<file path="src/rtl/iter_divider_pkg.sv">
// Shared definitions for the iterative radix-2 restoring divider.
package iter_divider_pkg;

    // Default datapath geometry; the counter must be able to count to DIV_WIDTH-1.
    localparam int DIV_WIDTH   = 32;
    localparam int DIV_CNT_W   = 6;

    // Cycles from the accepting edge to the done pulse: WIDTH steps plus the sign fix.
    localparam int DIV_LATENCY = DIV_WIDTH + 1;

    // Controller states: load in IDLE, one restoring step per CALC cycle, sign fix in FIX.
    typedef enum logic [1:0] {
        ST_IDLE = 2'd0,
        ST_CALC = 2'd1,
        ST_FIX  = 2'd2
    } div_state_e;

    // Two's-complement magnitude of an operand when it is treated as signed.
    function automatic logic [DIV_WIDTH-1:0] div_mag(input logic neg,
                                                     input logic [DIV_WIDTH-1:0] v);
        return neg ? (~v + DIV_WIDTH'(1)) : v;
    endfunction

endpackage : iter_divider_pkg

</file>
<file path="src/rtl/iter_divider_div_step.sv">
// One restoring-division step: shift the next dividend bit into the partial
// remainder, subtract the divisor when it fits and record the quotient bit.
module iter_divider_div_step #(
    parameter int WIDTH = 32
) (
    input  logic [WIDTH-1:0] r_in,
    input  logic [WIDTH-1:0] q_in,
    input  logic [WIDTH-1:0] d,
    output logic [WIDTH-1:0] r_out,
    output logic [WIDTH-1:0] q_out
);

    logic [WIDTH:0] shifted;
    logic           ge;

    // The compare runs one bit wider so the bit shifted out of r is not lost;
    // when it fits, the difference is below d and so fits back into WIDTH bits.
    always_comb begin
        shifted = {r_in, q_in[WIDTH-1]};
        ge      = (shifted >= {1'b0, d});
        r_out   = ge ? (shifted[WIDTH-1:0] - d) : shifted[WIDTH-1:0];
        q_out   = {q_in[WIDTH-2:0], ge};
    end

endmodule : iter_divider_div_step

</file>
<file path="src/rtl/iter_divider.sv">
// Multi-cycle DIV/DIVU unit: quotient to LO, remainder to HI, abortable.
// Handshake: start is taken only in IDLE with abort low; busy is high from the
// next cycle through the done cycle; done is a one-cycle pulse during which
// quot/rem/div_zero carry the new result, and they hold it until the next done.
module iter_divider
    import iter_divider_pkg::*;
#(
    parameter int WIDTH = DIV_WIDTH,
    parameter int CNT_W = DIV_CNT_W
) (
    input  logic             clk,
    input  logic             rst_n,
    input  logic             start,
    input  logic             sign,
    input  logic [WIDTH-1:0] dividend,
    input  logic [WIDTH-1:0] divisor,
    input  logic             abort,
    output logic             busy,
    output logic             done,
    output logic [WIDTH-1:0] quot,
    output logic [WIDTH-1:0] rem,
    output logic             div_zero
);

    div_state_e       state_q, state_d;
    logic [CNT_W-1:0] cnt_q, cnt_d;
    logic [WIDTH-1:0] r_q, r_d;        // partial remainder
    logic [WIDTH-1:0] q_q, q_d;        // dividend bits shifting out, quotient shifting in
    logic [WIDTH-1:0] d_q, d_d;        // divisor magnitude
    logic [WIDTH-1:0] a_raw_q, a_raw_d;// untouched dividend, returned on divide by zero
    logic             qneg_q, qneg_d;
    logic             rneg_q, rneg_d;
    logic             dz_q, dz_d;      // in-flight op has a zero divisor
    logic [WIDTH-1:0] quot_q, quot_d;
    logic [WIDTH-1:0] rem_q, rem_d;
    logic             div_zero_q, div_zero_d;

    logic [WIDTH-1:0] step_r, step_q;
    logic [WIDTH-1:0] fix_quot, fix_rem;
    logic             a_neg, b_neg;

    iter_divider_div_step #(.WIDTH(WIDTH)) u_step (
        .r_in  (r_q),
        .q_in  (q_q),
        .d     (d_q),
        .r_out (step_r),
        .q_out (step_q)
    );

    // Final result with signs applied; a zero divisor bypasses the sign fix.
    always_comb begin
        a_neg    = sign & dividend[WIDTH-1];
        b_neg    = sign & divisor[WIDTH-1];
        fix_quot = dz_q ? '1      : (qneg_q ? (~q_q + WIDTH'(1)) : q_q);
        fix_rem  = dz_q ? a_raw_q : (rneg_q ? (~r_q + WIDTH'(1)) : r_q);
    end

    // Next-state logic: operand load, iteration, sign fix and abort override.
    always_comb begin
        state_d    = state_q;
        cnt_d      = cnt_q;
        r_d        = r_q;
        q_d        = q_q;
        d_d        = d_q;
        a_raw_d    = a_raw_q;
        qneg_d     = qneg_q;
        rneg_d     = rneg_q;
        dz_d       = dz_q;
        quot_d     = quot_q;
        rem_d      = rem_q;
        div_zero_d = div_zero_q;
        done       = 1'b0;
        case (state_q)
            ST_IDLE: begin
                if (start && !abort) begin
                    q_d     = a_neg ? (~dividend + WIDTH'(1)) : dividend;
                    d_d     = b_neg ? (~divisor + WIDTH'(1)) : divisor;
                    a_raw_d = dividend;
                    qneg_d  = a_neg ^ b_neg;
                    rneg_d  = a_neg;
                    dz_d    = (divisor == '0);
                    r_d     = '0;
                    cnt_d   = '0;
                    state_d = ST_CALC;
                end
            end
            ST_CALC: begin
                r_d   = step_r;
                q_d   = step_q;
                cnt_d = cnt_q + CNT_W'(1);
                if (cnt_q == CNT_W'(WIDTH - 1)) begin
                    state_d = ST_FIX;
                end
            end
            ST_FIX: begin
                done       = 1'b1;
                quot_d     = fix_quot;
                rem_d      = fix_rem;
                div_zero_d = dz_q;
                state_d    = ST_IDLE;
            end
            default: state_d = ST_IDLE;
        endcase
        // Abort cancels the owning instruction: no done, prior results kept.
        if (abort && (state_q != ST_IDLE)) begin
            state_d    = ST_IDLE;
            done       = 1'b0;
            quot_d     = quot_q;
            rem_d      = rem_q;
            div_zero_d = div_zero_q;
        end
    end

    // Outputs show the fresh result during the done cycle, the held one otherwise.
    always_comb begin
        busy     = (state_q != ST_IDLE);
        quot     = done ? fix_quot : quot_q;
        rem      = done ? fix_rem  : rem_q;
        div_zero = done ? dz_q     : div_zero_q;
    end

    // State and datapath registers.
    always_ff @(posedge clk or negedge rst_n) begin
        if (!rst_n) begin
            state_q    <= ST_IDLE;
            cnt_q      <= '0;
            r_q        <= '0;
            q_q        <= '0;
            d_q        <= '0;
            a_raw_q    <= '0;
            qneg_q     <= 1'b0;
            rneg_q     <= 1'b0;
            dz_q       <= 1'b0;
            quot_q     <= '0;
            rem_q      <= '0;
            div_zero_q <= 1'b0;
        end else begin
            state_q    <= state_d;
            cnt_q      <= cnt_d;
            r_q        <= r_d;
            q_q        <= q_d;
            d_q        <= d_d;
            a_raw_q    <= a_raw_d;
            qneg_q     <= qneg_d;
            rneg_q     <= rneg_d;
            dz_q       <= dz_d;
            quot_q     <= quot_d;
            rem_q      <= rem_d;
            div_zero_q <= div_zero_d;
        end
    end

endmodule : iter_divider
</file>
<file path="config.mk">
export PLATFORM = ihp-sg13g2
export DESIGN_NAME = iter_divider
export DESIGN_NICKNAME = d
export VERILOG_FILES = /design/src/rtl/iter_divider_pkg.sv /design/src/rtl/iter_divider_div_step.sv /design/src/rtl/iter_divider.sv
export SDC_FILE = /design/constraint.sdc
export NUM_CORES = 1
export LEC_CHECK = 0
export ABC_AREA = 1
export BUFFER_PORTS_ARGS = -buffer_cell sg13g2_buf_2
export CAP_MARGIN = 20
export CORE_UTILIZATION = 45
export CTS_BUF_LIST = sg13g2_buf_8
export DETAILED_ROUTE_END_ITERATION = 10
export GPL_TIMING_DRIVEN = 0
export SETUP_SLACK_MARGIN = 0.3
export SLEW_MARGIN = 40
export SYNTH_ARGS = -nofsm -noshare
export SYNTH_HDL_FRONTEND = slang
export SYNTH_SLANG_ARGS = --single-unit
</file>
<file path="constraint.sdc">
create_clock -name clk -period 5.1 [get_ports clk]
set_clock_uncertainty 0.2 [all_clocks]
set_input_delay 0.765 -clock clk [delete_from_list [all_inputs] [get_ports clk]]
set_output_delay 0.765 -clock clk [all_outputs]
set_load 0.05 [all_outputs]
</file>
# After elaboration in Yosys (flattened, before gate mapping)
# Cells that the tools add are included.
dict set report totals {
  wordCells 66
  out_inout_bits 67
  inputBits 69
  regBits 204
}
dict set report classes {
  eq_ne 6
  bitwise_logic 8
  reduce_logical 11
  n_addsub 6
  muxes 22
  n_lt_le_gt_ge 1
}
# operator n
set ops {}
lappend ops {{32-bit 2-to-1 mux} 11}
lappend ops {{32-bit by 1-bit adder with 32-bit output (second input constant)} 4}
lappend ops {{32-bit NOT} 4}
lappend ops {{32-bit case mux with 2 select lines} 2}
lappend ops {{33-bit by 32-bit greater-or-equal comparator with 1-bit output} 1}
lappend ops {{32-bit zero test} 1}
lappend ops {{32-bit subtractor} 1}
lappend ops {{6-bit case mux with 2 select lines} 1}
lappend ops {{2-bit AND reduction} 4}
lappend ops {{6-bit by 1-bit adder with 6-bit output (second input constant)} 1}
lappend ops {{6-bit by 5-bit == test with 1-bit output (second input constant)} 1}
lappend ops {{2-bit 2-to-1 mux} 3}
lappend ops {{6-bit 2-to-1 mux} 1}
lappend ops {{3-bit != test (second input constant)} 2}
lappend ops {{2-bit case mux with 2 select lines} 1}
lappend ops {{2-bit nonzero test} 2}
lappend ops {{1-bit 2-to-1 mux} 3}
lappend ops {{1-bit AND} 2}
lappend ops {{2-bit by 1-bit == test with 1-bit output (second input constant)} 1}
lappend ops {{2-bit == test (second input constant)} 1}
lappend ops {{1-bit logical AND} 2}
lappend ops {{2-bit zero test} 1}
lappend ops {{2-bit != test (second input constant)} 1}
lappend ops {{1-bit zero test} 1}
lappend ops {{other kinds (2)} 2}

# Depth between registers and ports, before layout
# Gate-level depths: netlist of the first run.
dict set report logic_depth {
  depth_word 5
  depth_mapped 38
  ltp_nobuf 37
}

# By module
# Synthesis of the first run repeated with hierarchy kept, for this count alone.
dict set report hier_totals {
  hier_cells 1693
  hier_area_um2 23069.3
}
# mod area_per_inst_um2 seq_area_each_um2 instances cells_each
set by_module_without_submodules {}
lappend by_module_without_submodules {iter_divider 19455.1 9993.7 1 1301}
lappend by_module_without_submodules {iter_divider_div_step 3614.1 0.0 1 392}

# Least setup slack after synthesis of the first run
# Ideal clock, no wire load.
dict set report synth_timing {
  path_type {register to output}
  startpoint {register r_q[1]}
  endpoint {output port rem[31]}
  path_stages_with_launch 37
  slack_ns 1.227
  n_path_buf 1
  t_arrival_ns 2.908
  required_ns 4.135
  path_cell_list {dfrbpq_1 -> buf_8 -> nor2_2 -> nand3_1 -> nor2_2 -> inv_2 -> nor2_2 -> inv_2 -> nor2_2 -> nand3_1 -> nor2_2 -> inv_2 -> nor2_2 -> inv_2 -> nor2_2 -> nand2_2 -> nor2_2 -> inv_2 -> nor2_2 -> inv_2 -> nor2_2 -> inv_2 -> nor2_2 -> nand2_2 -> nor2_2 -> inv_2 -> nor3_2 -> inv_2 -> nor3_2 -> inv_2 -> nor2_2 -> nand2_2 -> nor3_2 -> nand3_1 -> nand2_1 -> xnor2_1 -> o21ai_1}
}
dict set report synth_between {
  elab_chain_len 5
}
# item line
set synth_rtl {}
lappend synth_rtl {{from (decl)} iter_divider.sv:27} ;# logic [WIDTH-1:0] r_q, r_d;
lappend synth_rtl {{from (signal assigned)} iter_divider.sv:140} ;# r_q <= r_d;
lappend synth_rtl {{32-bit NOT} iter_divider.sv:55} ;# fix_rem = dz_q ? a_raw_q : (rneg_q ? (~r_q + WIDTH'(1)) : r_q);
lappend synth_rtl {{32-bit by 1-bit adder with 32-bit output} iter_divider.sv:55}
lappend synth_rtl {{32-bit 2-to-1 mux (2 in series)} iter_divider.sv:55}
lappend synth_rtl {{32-bit 2-to-1 mux} iter_divider.sv:118} ;# rem = done ? fix_rem : rem_q;
lappend synth_rtl {{to (decl)} iter_divider.sv:21} ;# output logic [WIDTH-1:0] rem,
# Every way passes these cells.

# Final worst setup path of the first run
# Same ends and word-level chain as after synthesis.

==> results of run 1 <==
==> power groups by stage <==
stage / Sequential (W) / Combinational (W) / Clock, W
CTS: 0.00262 / 0.00123 / 0.000890
floorplan: 0.00260 / 0.000917 / 0
finish: 0.00262 / 0.00127 / 0.000886
global route: 0.00264 / 0.00142 / 0.000950
global placement: 0.00265 / 0.00116 / 0
detailed placement: 0.00264 / 0.00122 / 0
==> sequential cells by signal, summed over array words and instances, names as in the netlist <==
register / cells
rem_q: 32
rneg_q: 1
q_q: 32
a_raw_q: 32
qneg_q: 1
dz_q: 1
div_zero_q: 1
cnt_q: 6
r_q: 32
state_q: 2
d_q: 32
quot_q: 32
==> worst paths after layout <==
path	start	to	cells after the start
worst max-delay path	r_q[1]$_DFFE_PN0P_	rem[31]	37
max in group asynchronous	rst_n	r_q[4]$_DFFE_PN0P_	6
worst min register to register	a_raw_q[1]$_DFFE_PN0P_	a_raw_q[1]$_DFFE_PN0P_	2
worst min-delay path	a_raw_q[1]$_DFFE_PN0P_	a_raw_q[1]$_DFFE_PN0P_	2
min in group asynchronous	rst_n	quot_q[24]$_DFFE_PN0P_	3
worst max register to register	q_q[31]$_DFFE_PN0P_	r_q[30]$_DFFE_PN0P_	36
==> metrics by stage <==
stage | cells | utilization
3_5_place_dp | 1815 | 0.496
4_1_cts | 1851 | 0.513
2_1_floorplan | 1574 | -
3_3_place_gp | 1709 | 0.480
5_1_grt | 1869 | 0.516
6_report | 1869 | 0.516
==> metal layers <==
layer   part of all wire  up-vias  wire (µm)
Metal1                 -     5881          -
Metal2              0.51     5077      26400
Metal3              0.45      249      23000
Metal4             0.040        2       2070
Metal5           0.00047        -         24
==> final cells by class <==
| cell class | instances | area share |
|---|---|---|
| Buffer | 85 | 0.0329 |
| Clock buffer | 33 | 0.0311 |
| Clock inverter | 3 | 0.000726 |
| Inverter | 195 | 0.0443 |
| Multi-Input combinational cell | 1090 | 0.405 |
| Sequential cell | 204 | 0.400 |
| Timing Repair Buffer | 259 | 0.0858 |
==> what timing repair did <==
| action | 4_1_cts | 5_1_grt |
|---|---|---|
| setup buffers | 0 | 18 |
| endpoints found under the setup margin | 0 | 9 |
| resized for setup | 0 | 12 |
==> cells in the mapped netlist (3+ instances only) <==
library cell  instances  area share
and2_1                4      0.0016
nand3b_1             12      0.0069
xnor2_1              72       0.047
nor3_2                8      0.0059
o21ai_1             164       0.068
nor2b_1              22      0.0091
buf_1                62       0.020
buf_8                 8      0.0086
inv_2                19      0.0063
nand3_1              58       0.024
nand2b_1             27       0.011
mux2_1               13       0.011
nor3_1                6      0.0025
nand2_2               6      0.0030
nor2_1              180       0.059
nor2_2               25       0.012
inv_1               175       0.043
a22oi_1              94       0.046
buf_2                12      0.0049
a21o_1                3      0.0017
nand2_1             246       0.081
dfrbpq_1            204        0.45
a21oi_1             126       0.052
xor2_1               16       0.011
a21oi_2               5      0.0033
==> worst reg2reg max path: cells and delay by family, from the launching register on <==
family / cells / stage delay [ns]
buf+inv: 3 / 0.53
flops: 1 / 0.24
compound gates: 4 / 0.57
simple gates: 29 / 2.22
==> cell families (layout without fill, tap and decap cells) <==
kind of cell	Yosys count	after routing	share of synthesized area
xor+xnor	88	88	0.0580
mux	13	13	0.0107
simple gates	596	596	0.218
flops	204	204	0.454
compound gates	393	393	0.171
buf+inv	280	575	0.0877
==> impl_results.md, run 1 <==
* Outcome: finished clean
* Worst hold path class: reg -> reg
* Hold_buf cts at 0
* CTS clk-pin slew, worst paths at around 0.03 ns
* Finished layout cell area at about 0.025 mm²
* # IOs at between 100 and 150
* Pins over their fanout limit at 0
* Max rail drop VDD at ~4500 µV
* Seq/Total Area, Yosys at 0.454
* Mean post-synth cell area at 14.0 µm²
* Yosys cell types at 32
* Total number of vias at about 11000
* CTS Buf Count at 31
* CP max stage delay at approximately 0.18 ns
* Drt first pass iters at 5
* Row cnt at just under 60
* GP Congestion at ~0.5
* Remaining DRCs at 0
* P_leak at between 1500 and 2000 nW
* Depth of the CTS H-tree at 2
* Synth Cell Area at about 0.022 mm²
* Clock latency on the worst-skew pair at roughly 0.27 ns
* Die Ht at 256 µm
* Comb pwr share at 0.266
* Area growth from synthesis to layout at 13.5%
* CTS max path bufs at 3
* Element type at the critical path end: output port
* Antenna viol nets, final at 0
* Clock Power Share at 0.185
* Ratio of final minimum period to clock period at 0.858
* TNS Setup at 0 ns
* CP top delay family: simple AND/OR/NAND/NOR gates
* Final setup vio count at 0
* CTS tree: done
* Nets at 1935
* Post-DP Area at about 0.024 mm²
* Tap cell count at 0
* Vias in the first global route at approximately 11000
* Pins Over Slew Limit at 0
* Max-cap check violation count at 0
* Top FF cell, synth: dfrbpq_1
* Routed WL per cell at about 28 µm
* Pint at roughly 0.0035 W
* Final HPWL DP at approximately 42000 µm
* Startpoint types: flip-flop
* Most frequent cells in the layout: nand2_1, dfrbpq_1, buf_1
* Metal2 Use GR at 0.248
* Share of cells above drive strength 1 at 0.142
* Pwr dens at approximately 190 mW/mm²
* Vias per cell at 6.00
* Worst Max-Slew Pin Slew at between 0.3 and 0.4 ns
* CP Class: reg -> out
* GR Util Metal4 at 0.00224
* Net count after synthesis at roughly 1600
* Total track usage at 0.101
* Synthesized instance count at 1574
* Minimum clock period after layout at 4.38 ns
* Register Area at 0.0100 mm²
* Flops & latches, synth at between 200 and 250
* Fmax at approximately 230 MHz
* Total Power at around 0.0048 W
* RSZ-0062 raised after global routing: false
* Psw at between 0.001 and 0.0015 W
* Min setup slack post-route at around 0.72 ns
* Most frequent cell on the critical path: nor2_2
* GR peak layer: Metal2
* Synth warnings at 1
* DR iter-0 viols at ~640
* # fillers at ~2900
* GRT overflow at 0
* Critical Path RT at about 4.1 ns
* Endpoints failing hold at 0
* Dpl ws at a little under 0.8 ns
* GR Layer Usage Metal3 at 0.163
* Slowest-stage cell, CP: dfrbpq_1
* Most common cell after layout, fill and taps aside: nand2_1
* Routed wire length at between 50000 and 60000 µm
* Data arrival time of the worst path at ~3.4 ns
* Sink Count at 204
* R2R Setup Slk at 1.24 ns
* Largest net degree at the start of global routing at 9
* Starting Density at 0.455
* Sequential Power Share at 0.549
* Crit Path Max Fanout at 6
* Die area at about 0.066 mm²
* Initial antenna violation count at 0
* First-pass GRT wire length at approximately 77000 µm
* Die width at around 260 µm
* Multi-input gate area at around 0.010 mm²
* PortBufs at around 140
* CTS root buffer: buf_8
* Hold WS at 0.0950 ns
* WP buf/inv at 12
* Max-slew headroom at 0.878
* CORE AREA at 0.0484 mm²
* Ant diodes at 0
* Switch share at 0.277
Power figures use the tool's default switching activity.
==> inputs of run 2 (changes only) <==
--- a/config.mk
+++ b/config.mk
@@ -11,7 +11,7 @@
 export CORE_UTILIZATION = 45
 export CTS_BUF_LIST = sg13g2_buf_8
 export DETAILED_ROUTE_END_ITERATION = 10
-export GPL_TIMING_DRIVEN = 0
+export PLACE_DENSITY = 0.76
 export SETUP_SLACK_MARGIN = 0.3
 export SLEW_MARGIN = 40
 export SYNTH_ARGS = -nofsm -noshare
==> run 2 against run 1 <==
  * Via count is 4.6% lower
  * Register-to-register slack hardly changed
  * Non-clock buffer count is 78 lower
  * Flip-flop and latch count stayed put
  * Power is 2.5% lower
  * Sequential share of layout area is 1.3 points higher
  * Combinational power is 11% lower
  * Highest routed layer is now Metal4
==> impl_results.md, run 2 (synthesis results as in run 1) <==
* Worst Max-Slew Pin Slew at 0.400 ns (+0.0935 ns)
* # IOs at 136 (unchanged)
* TNS Setup at 0 ns (unchanged)
* Slowest-stage cell, CP: dfrbpq_1
* GP Congestion at 0.504 (+3.5%)
* WP buf/inv at 11 (-1)
* Share of cells above drive strength 1 at 0.132 (-0.00994)
* Initial antenna violation count at 0 (unchanged)
* Row cnt at 58 (unchanged)
* Register Area at 0.00999 mm² (about the same)
* Max-cap check violation count at 0 (unchanged)
* Clock latency on the worst-skew pair at 0.27 ns (about the same)
* CP max stage delay at 0.21 ns (+0.03 ns)
* Final setup vio count at 0 (unchanged)
* Data arrival time of the worst path at 3.46 ns (+0.05 ns)
* CTS max path bufs at 3 (unchanged)
* Pwr dens at 193 mW/mm² (+0.82%)
* Nets at 1857 (-4.0%)
* # fillers at 2820 (-2.0%)
* Pins over their fanout limit at 0 (unchanged)
* Starting Density at 0.455 (unchanged)
* Routed WL per cell at 24.4 µm (-11%)
* Ant diodes at 0 (unchanged)
* Largest net degree at the start of global routing at 9 (unchanged)
* Worst hold path class: reg -> reg
* P_leak at 1640 nW (+3.8%)
* Fin util at 0.499 (-0.0169)
* CTS Buf Count at 31 (unchanged)
* Multi-input gate area at 0.0101 mm² (-0.27%)
* Outcome: finished clean
* CORE AREA at 0.0484 mm² (unchanged)
* Vias in the first global route at 10700 (-4.2%)
* Most frequent cells in the layout: nand2_1, dfrbpq_1, nor2_1
* PortBufs at 135 (unchanged)
* Endpoints failing hold at 0 (unchanged)
* Total number of vias at 10700 (-4.6%)
* Tap cell count at 0 (unchanged)
* GRT overflow at 0 (unchanged)
* Most frequent cell on the critical path: inv_1
* Die Ht at 256 µm (unchanged)
* Die area at 0.0657 mm² (unchanged)
* CP Class: reg -> out
* Max rail drop VDD at 5540 µV (+22%)
* Sink Count at 204 (unchanged)
* Fmax at 226 MHz (-1.2%)
* RSZ-0062 raised after global routing: true
* Die width at 256 µm (unchanged)
* DR iter-0 viols at 533 (-16%)
* Critical Path RT at 4.14 ns (about the same)
* Vias per cell at 5.97 (-0.37%)
* Minimum clock period after layout at 4.43 ns (+0.0514 ns)
* Remaining DRCs at 0 (unchanged)
* Most common cell after layout, fill and taps aside: nand2_1
* Final HPWL DP at 35700 µm (-15%)
* Max-slew headroom at 0.841 (-0.0373)
* Crit Path Max Fanout at 4 (-2)
* Startpoint types: flip-flop
* CTS clk-pin slew, worst paths at 0.03 ns (about the same)
* First-pass GRT wire length at 67500 µm (-12%)
* Drt first pass iters at 5 (unchanged)
* Total track usage at 0.0859 (-0.0154)
* Pins Over Slew Limit at 0 (unchanged)
* Ratio of final minimum period to clock period at 0.868 (+0.0101)
* CTS root buffer: buf_8
* Area growth from synthesis to layout at 9.79%
* CP top delay family: simple AND/OR/NAND/NOR gates
* Element type at the critical path end: output port
* Depth of the CTS H-tree at 2 (unchanged)
* Routed wire length at 43700 µm (-15%)
* CTS tree: done
* Antenna viol nets, final at 0 (unchanged)
[run 2: power by group]
part           internal (W)  switching (W)
registers           0.00249       0.000172
logic              0.000425       0.000701
clock network      0.000478       0.000389
[run 2: timing repair]
action / 4_1_cts / 5_1_grt
setup buffers: 0 / 1
setup endpoints to repair: 0 / 4
resized for setup: 0 / 2
hold endpoints to repair: 0 / 0
hold buffers: 0 / 0
[run 2: routing by layer]
layer   track usage  up-vias  routed length (µm)
Metal1            -     5717                   -
Metal2        0.201     4755               21700
Metal3        0.145      223               20700
Metal4      0.00198        0                1330
Metal5            0        -                   0
[run 2: worst min-delay path, delay by kind of cell, from the launching register on]
kind | cells | cell delay (ns)
compound gates | 1 | 0.05
flops | 1 | 0.18
simple gates | 1 | 0.04
[run 2: worst paths after layout]
kind / start / to / depth (start not counted) / slack, ns
max in group asynchronous: rst_n / rem_q[23]$_DFFE_PN0P_ / 6 / 2.91
worst min register to register: cnt_q[4]$_DFFE_PN0P_ / cnt_q[4]$_DFFE_PN0P_ / 2 / 0.09
worst max register to register: q_q[31]$_DFFE_PN0P_ / r_q[9]$_DFFE_PN0P_ / 36 / 1.25
worst min-delay path: cnt_q[4]$_DFFE_PN0P_ / cnt_q[4]$_DFFE_PN0P_ / 2 / 0.09
worst max-delay path: q_q[0]$_DFFE_PN0P_ / quot[31] / 38 / 0.67
min in group asynchronous: rst_n / a_raw_q[15]$_DFFE_PN0P_ / 1 / 0.53
[run 2: area by class of cell]
type | instances | share of cell area
flip-flops and latches | 204 | 0.413
inverters | 195 | 0.0459
multi-input cells | 1090 | 0.418
clock inverters | 2 | 0.000600
repair buffers | 266 | 0.0902
clock buffers | 33 | 0.0322
[run 2: stage by stage]
stage                     worst slack [ns]  total power [W]  cell area, µm²  cells  hold WS (ns)
after floorplan                       1.23          0.00352           22000   1574        0.0615
after global placement                1.03          0.00375           23400   1754        0.0745
after detailed placement             0.924          0.00379           23400   1754        0.0808
after CTS                            0.612          0.00466           24200   1789        0.0911
after global routing                 0.259          0.00490           24200   1790         0.106
final                                0.673          0.00466           24200   1790        0.0934
==> inputs of run 3 (changes only) <==
--- a/config.mk
+++ b/config.mk
@@ -11,7 +11,6 @@
 export CORE_UTILIZATION = 45
 export CTS_BUF_LIST = sg13g2_buf_8
 export DETAILED_ROUTE_END_ITERATION = 10
-export PLACE_DENSITY = 0.76
 export SETUP_SLACK_MARGIN = 0.3
 export SLEW_MARGIN = 40
 export SYNTH_ARGS = -nofsm -noshare
==> run 3 against run 2 <==
  * Critical path type unchanged
  * Critical endpoint is now rem[30]
  * Sequential share of layout area is 0.062 points lower
  * Design area is 0.15% higher
  * Sequential power hardly changed
==> impl_results.md, run 3 (synthesis results as in run 1) <==
* Most frequent cells in the layout: nand2_1, dfrbpq_1, nor2_1
* DR iter-0 viols at 559 (+4.9%)
* Worst hold path class: reg -> reg
* Slowest-stage cell, CP: dfrbpq_1
* Total Power at 0.00467 W (+0.18%)
* Pwr dens at 193 mW/mm² (about the same)
* Clock latency on the worst-skew pair at 0.28 ns (about the same)
* Tap cell count at 0 (unchanged)
* Sequential Power Share at 0.571 (about the same)
* Min-Delay Path Depth at 1 (-1)
* Routed wire length at 43800 µm (+0.38%)
* R2R Setup Slk at 1.15 ns (-0.10 ns)
* Most frequent cell on the critical path: nor2_2
* CTS root buffer: buf_8
* Drt first pass iters at 5 (unchanged)
* Element type at the critical path end: output port
* Hold_buf cts at 0 (unchanged)
* Largest net degree at the start of global routing at 9 (unchanged)
* Share of cells above drive strength 1 at 0.134 (+0.00223)
* TNS Setup at 0 ns (unchanged)
* Nets at 1858 (+0.054%)
* Worst Max-Slew Pin Slew at 0.467 ns (+0.0677 ns)
* Sink Count at 204 (unchanged)
* CTS Buf Count at 31 (unchanged)
* Routed WL per cell at 24.5 µm (+0.38%)
* Die width at 256 µm (unchanged)
* RSZ-0062 raised after global routing: true
* Vias in the first global route at 10800 (+1.2%)
* Critical Path RT at 4.14 ns (about the same)
* CORE AREA at 0.0484 mm² (unchanged)
* Most common cell after layout, fill and taps aside: nand2_1
* Pins over their fanout limit at 0 (unchanged)
* Final HPWL DP at 35700 µm (about the same)
* Max-cap check violation count at 0 (unchanged)
* Startpoint types: flip-flop
* CP Class: reg -> out
* Psw at 0.00127 W (+0.50%)
* GRT overflow at 0 (unchanged)
* Initial antenna violation count at 0 (unchanged)
* Die area at 0.0657 mm² (unchanged)
* Max-slew headroom at 0.814 (-0.0270)
* Vias per cell at 5.90 (-1.3%)
* Comb pwr share at 0.242 (about the same)
* Data arrival time of the worst path at 3.45 ns (about the same)
* Outcome: finished clean
* P_leak at 1620 nW (-1.1%)
* Crit Path Max Fanout at 6 (+2)
* GP Congestion at 0.488 (-3.3%)
* Ratio of final minimum period to clock period at 0.865 (-0.00270)
* Max rail drop VDD at 9920 µV (+79%)
* Remaining DRCs at 0 (unchanged)
* Worst Hold Path EP: cnt_q[3]$_DFFE_PN0P_
* Die Ht at 256 µm (unchanged)
* CP max stage delay at 0.24 ns (+0.03 ns)
* Ant diodes at 0 (unchanged)
* Total track usage at 0.0872 (+0.00134)
* # IOs at 136 (unchanged)
* Depth of the CTS H-tree at 2 (unchanged)
* Minimum clock period after layout at 4.41 ns (-0.0137 ns)
* Pins Over Slew Limit at 0 (unchanged)
* Fmax at 227 MHz (+0.31%)
* # fillers at 2891 (+2.5%)
* Hold path start: cnt_q[3]$_DFFE_PN0P_
* Total number of vias at 10600 (-1.3%)
* Pint at 0.00340 W (about the same)
* CTS tree: done
* Switch share at 0.272 (+0.000862)
* CTS max path bufs at 3 (unchanged)
* R2r worst-path depth at 36 (unchanged)
* First-pass GRT wire length at 68800 µm (+1.9%)
* FF-to-FF Start: q_q[31]$_DFFE_PN0P_
* Row cnt at 58 (unchanged)
* R2R Path End: r_q[6]$_DFFE_PN0P_
* Antenna viol nets, final at 0 (unchanged)
* Area growth from synthesis to layout at 9.95%
* CTS clk-pin slew, worst paths at 0.04 ns (about the same)
* Clock Power Share at 0.187 (about the same)
* Final setup vio count at 0 (unchanged)
* Endpoints failing hold at 0 (unchanged)
* PortBufs at 135 (unchanged)
* Starting Density at 0.455 (unchanged)
[run 3: cell count changes in the layout (fill, tap and decap cells not counted), sizes merged]
cell / change
inv: -1
buf: +1
[run 3: power groups by stage]
| stage | combinational, W | clock (W) | sequential (W) |
|---|---|---|---|
| final | 0.00113 | 0.000874 | 0.00267 |
| after global routing | 0.00127 | 0.000944 | 0.00270 |
| after CTS | 0.00112 | 0.000884 | 0.00267 |
| after detailed placement | 0.00111 | 0 | 0.00269 |
| after global placement | 0.00109 | 0 | 0.00268 |
| after floorplan | 0.000917 | 0 | 0.00260 |
[run 3: worst max path at each step]
stage                             from  endpoint  cells after the start
finish              r_q[1]$_DFFE_PN0P_   rem[30]                     38
global route        q_q[0]$_DFFE_PN0P_  quot[31]                     38
CTS                 q_q[0]$_DFFE_PN0P_  quot[31]                     38
detailed placement  q_q[0]$_DFFE_PN0P_  quot[31]                     38
global placement    q_q[0]$_DFFE_PN0P_  quot[31]                     38
floorplan           r_q[1]$_DFFE_PN0P_   rem[31]                     36
[run 3: final cells by class]
cell class	count	area [µm²]	area share
clock buffers	33	778	0.0321
clock inverters	1	10.9	0.000450
inverters	195	1110	0.0458
multi-input cells	1090	10100	0.418
flip-flops and latches	204	9990	0.413
repair buffers	267	2200	0.0910
[run 3: routing by layer]
metal,up-vias,global-route usage,wire [µm]
Metal3,143,0.152,21100
Metal1,5724,-,-
Metal5,-,0,3
Metal4,2,0,771
Metal2,4685,0.201,22000
[run 3: worst max-delay path: cells and delay by family (launching register included)]
kind,cells,cell delay [ns]
DFF,1,0.24
buffers and inverters,11,0.63
and+or+nand+nor,23,2.01
AOI/OAI and AO/OA,4,0.31
[run 3: stage by stage]
step                      hold WS [ns]  utilization  instance area (µm²)  setup slack (ns)  cells
after floorplan                 0.0615            -                22000              1.23   1574
after global placement          0.0754        0.482                23400              1.01   1752
after detailed placement        0.0792        0.482                23400             0.931   1752
after CTS                       0.0884        0.499                24100             0.603   1786
after global routing             0.110        0.500                24200             0.273   1790
final                           0.0836        0.500                24200             0.687   1790
[run 3: timing repair]
item | 4_1_cts | 5_1_grt
hold endpoints to repair | 0 | 0
setup buffers | 0 | 4
resized for setup | 0 | 8
endpoints found under the setup margin | 0 | 6
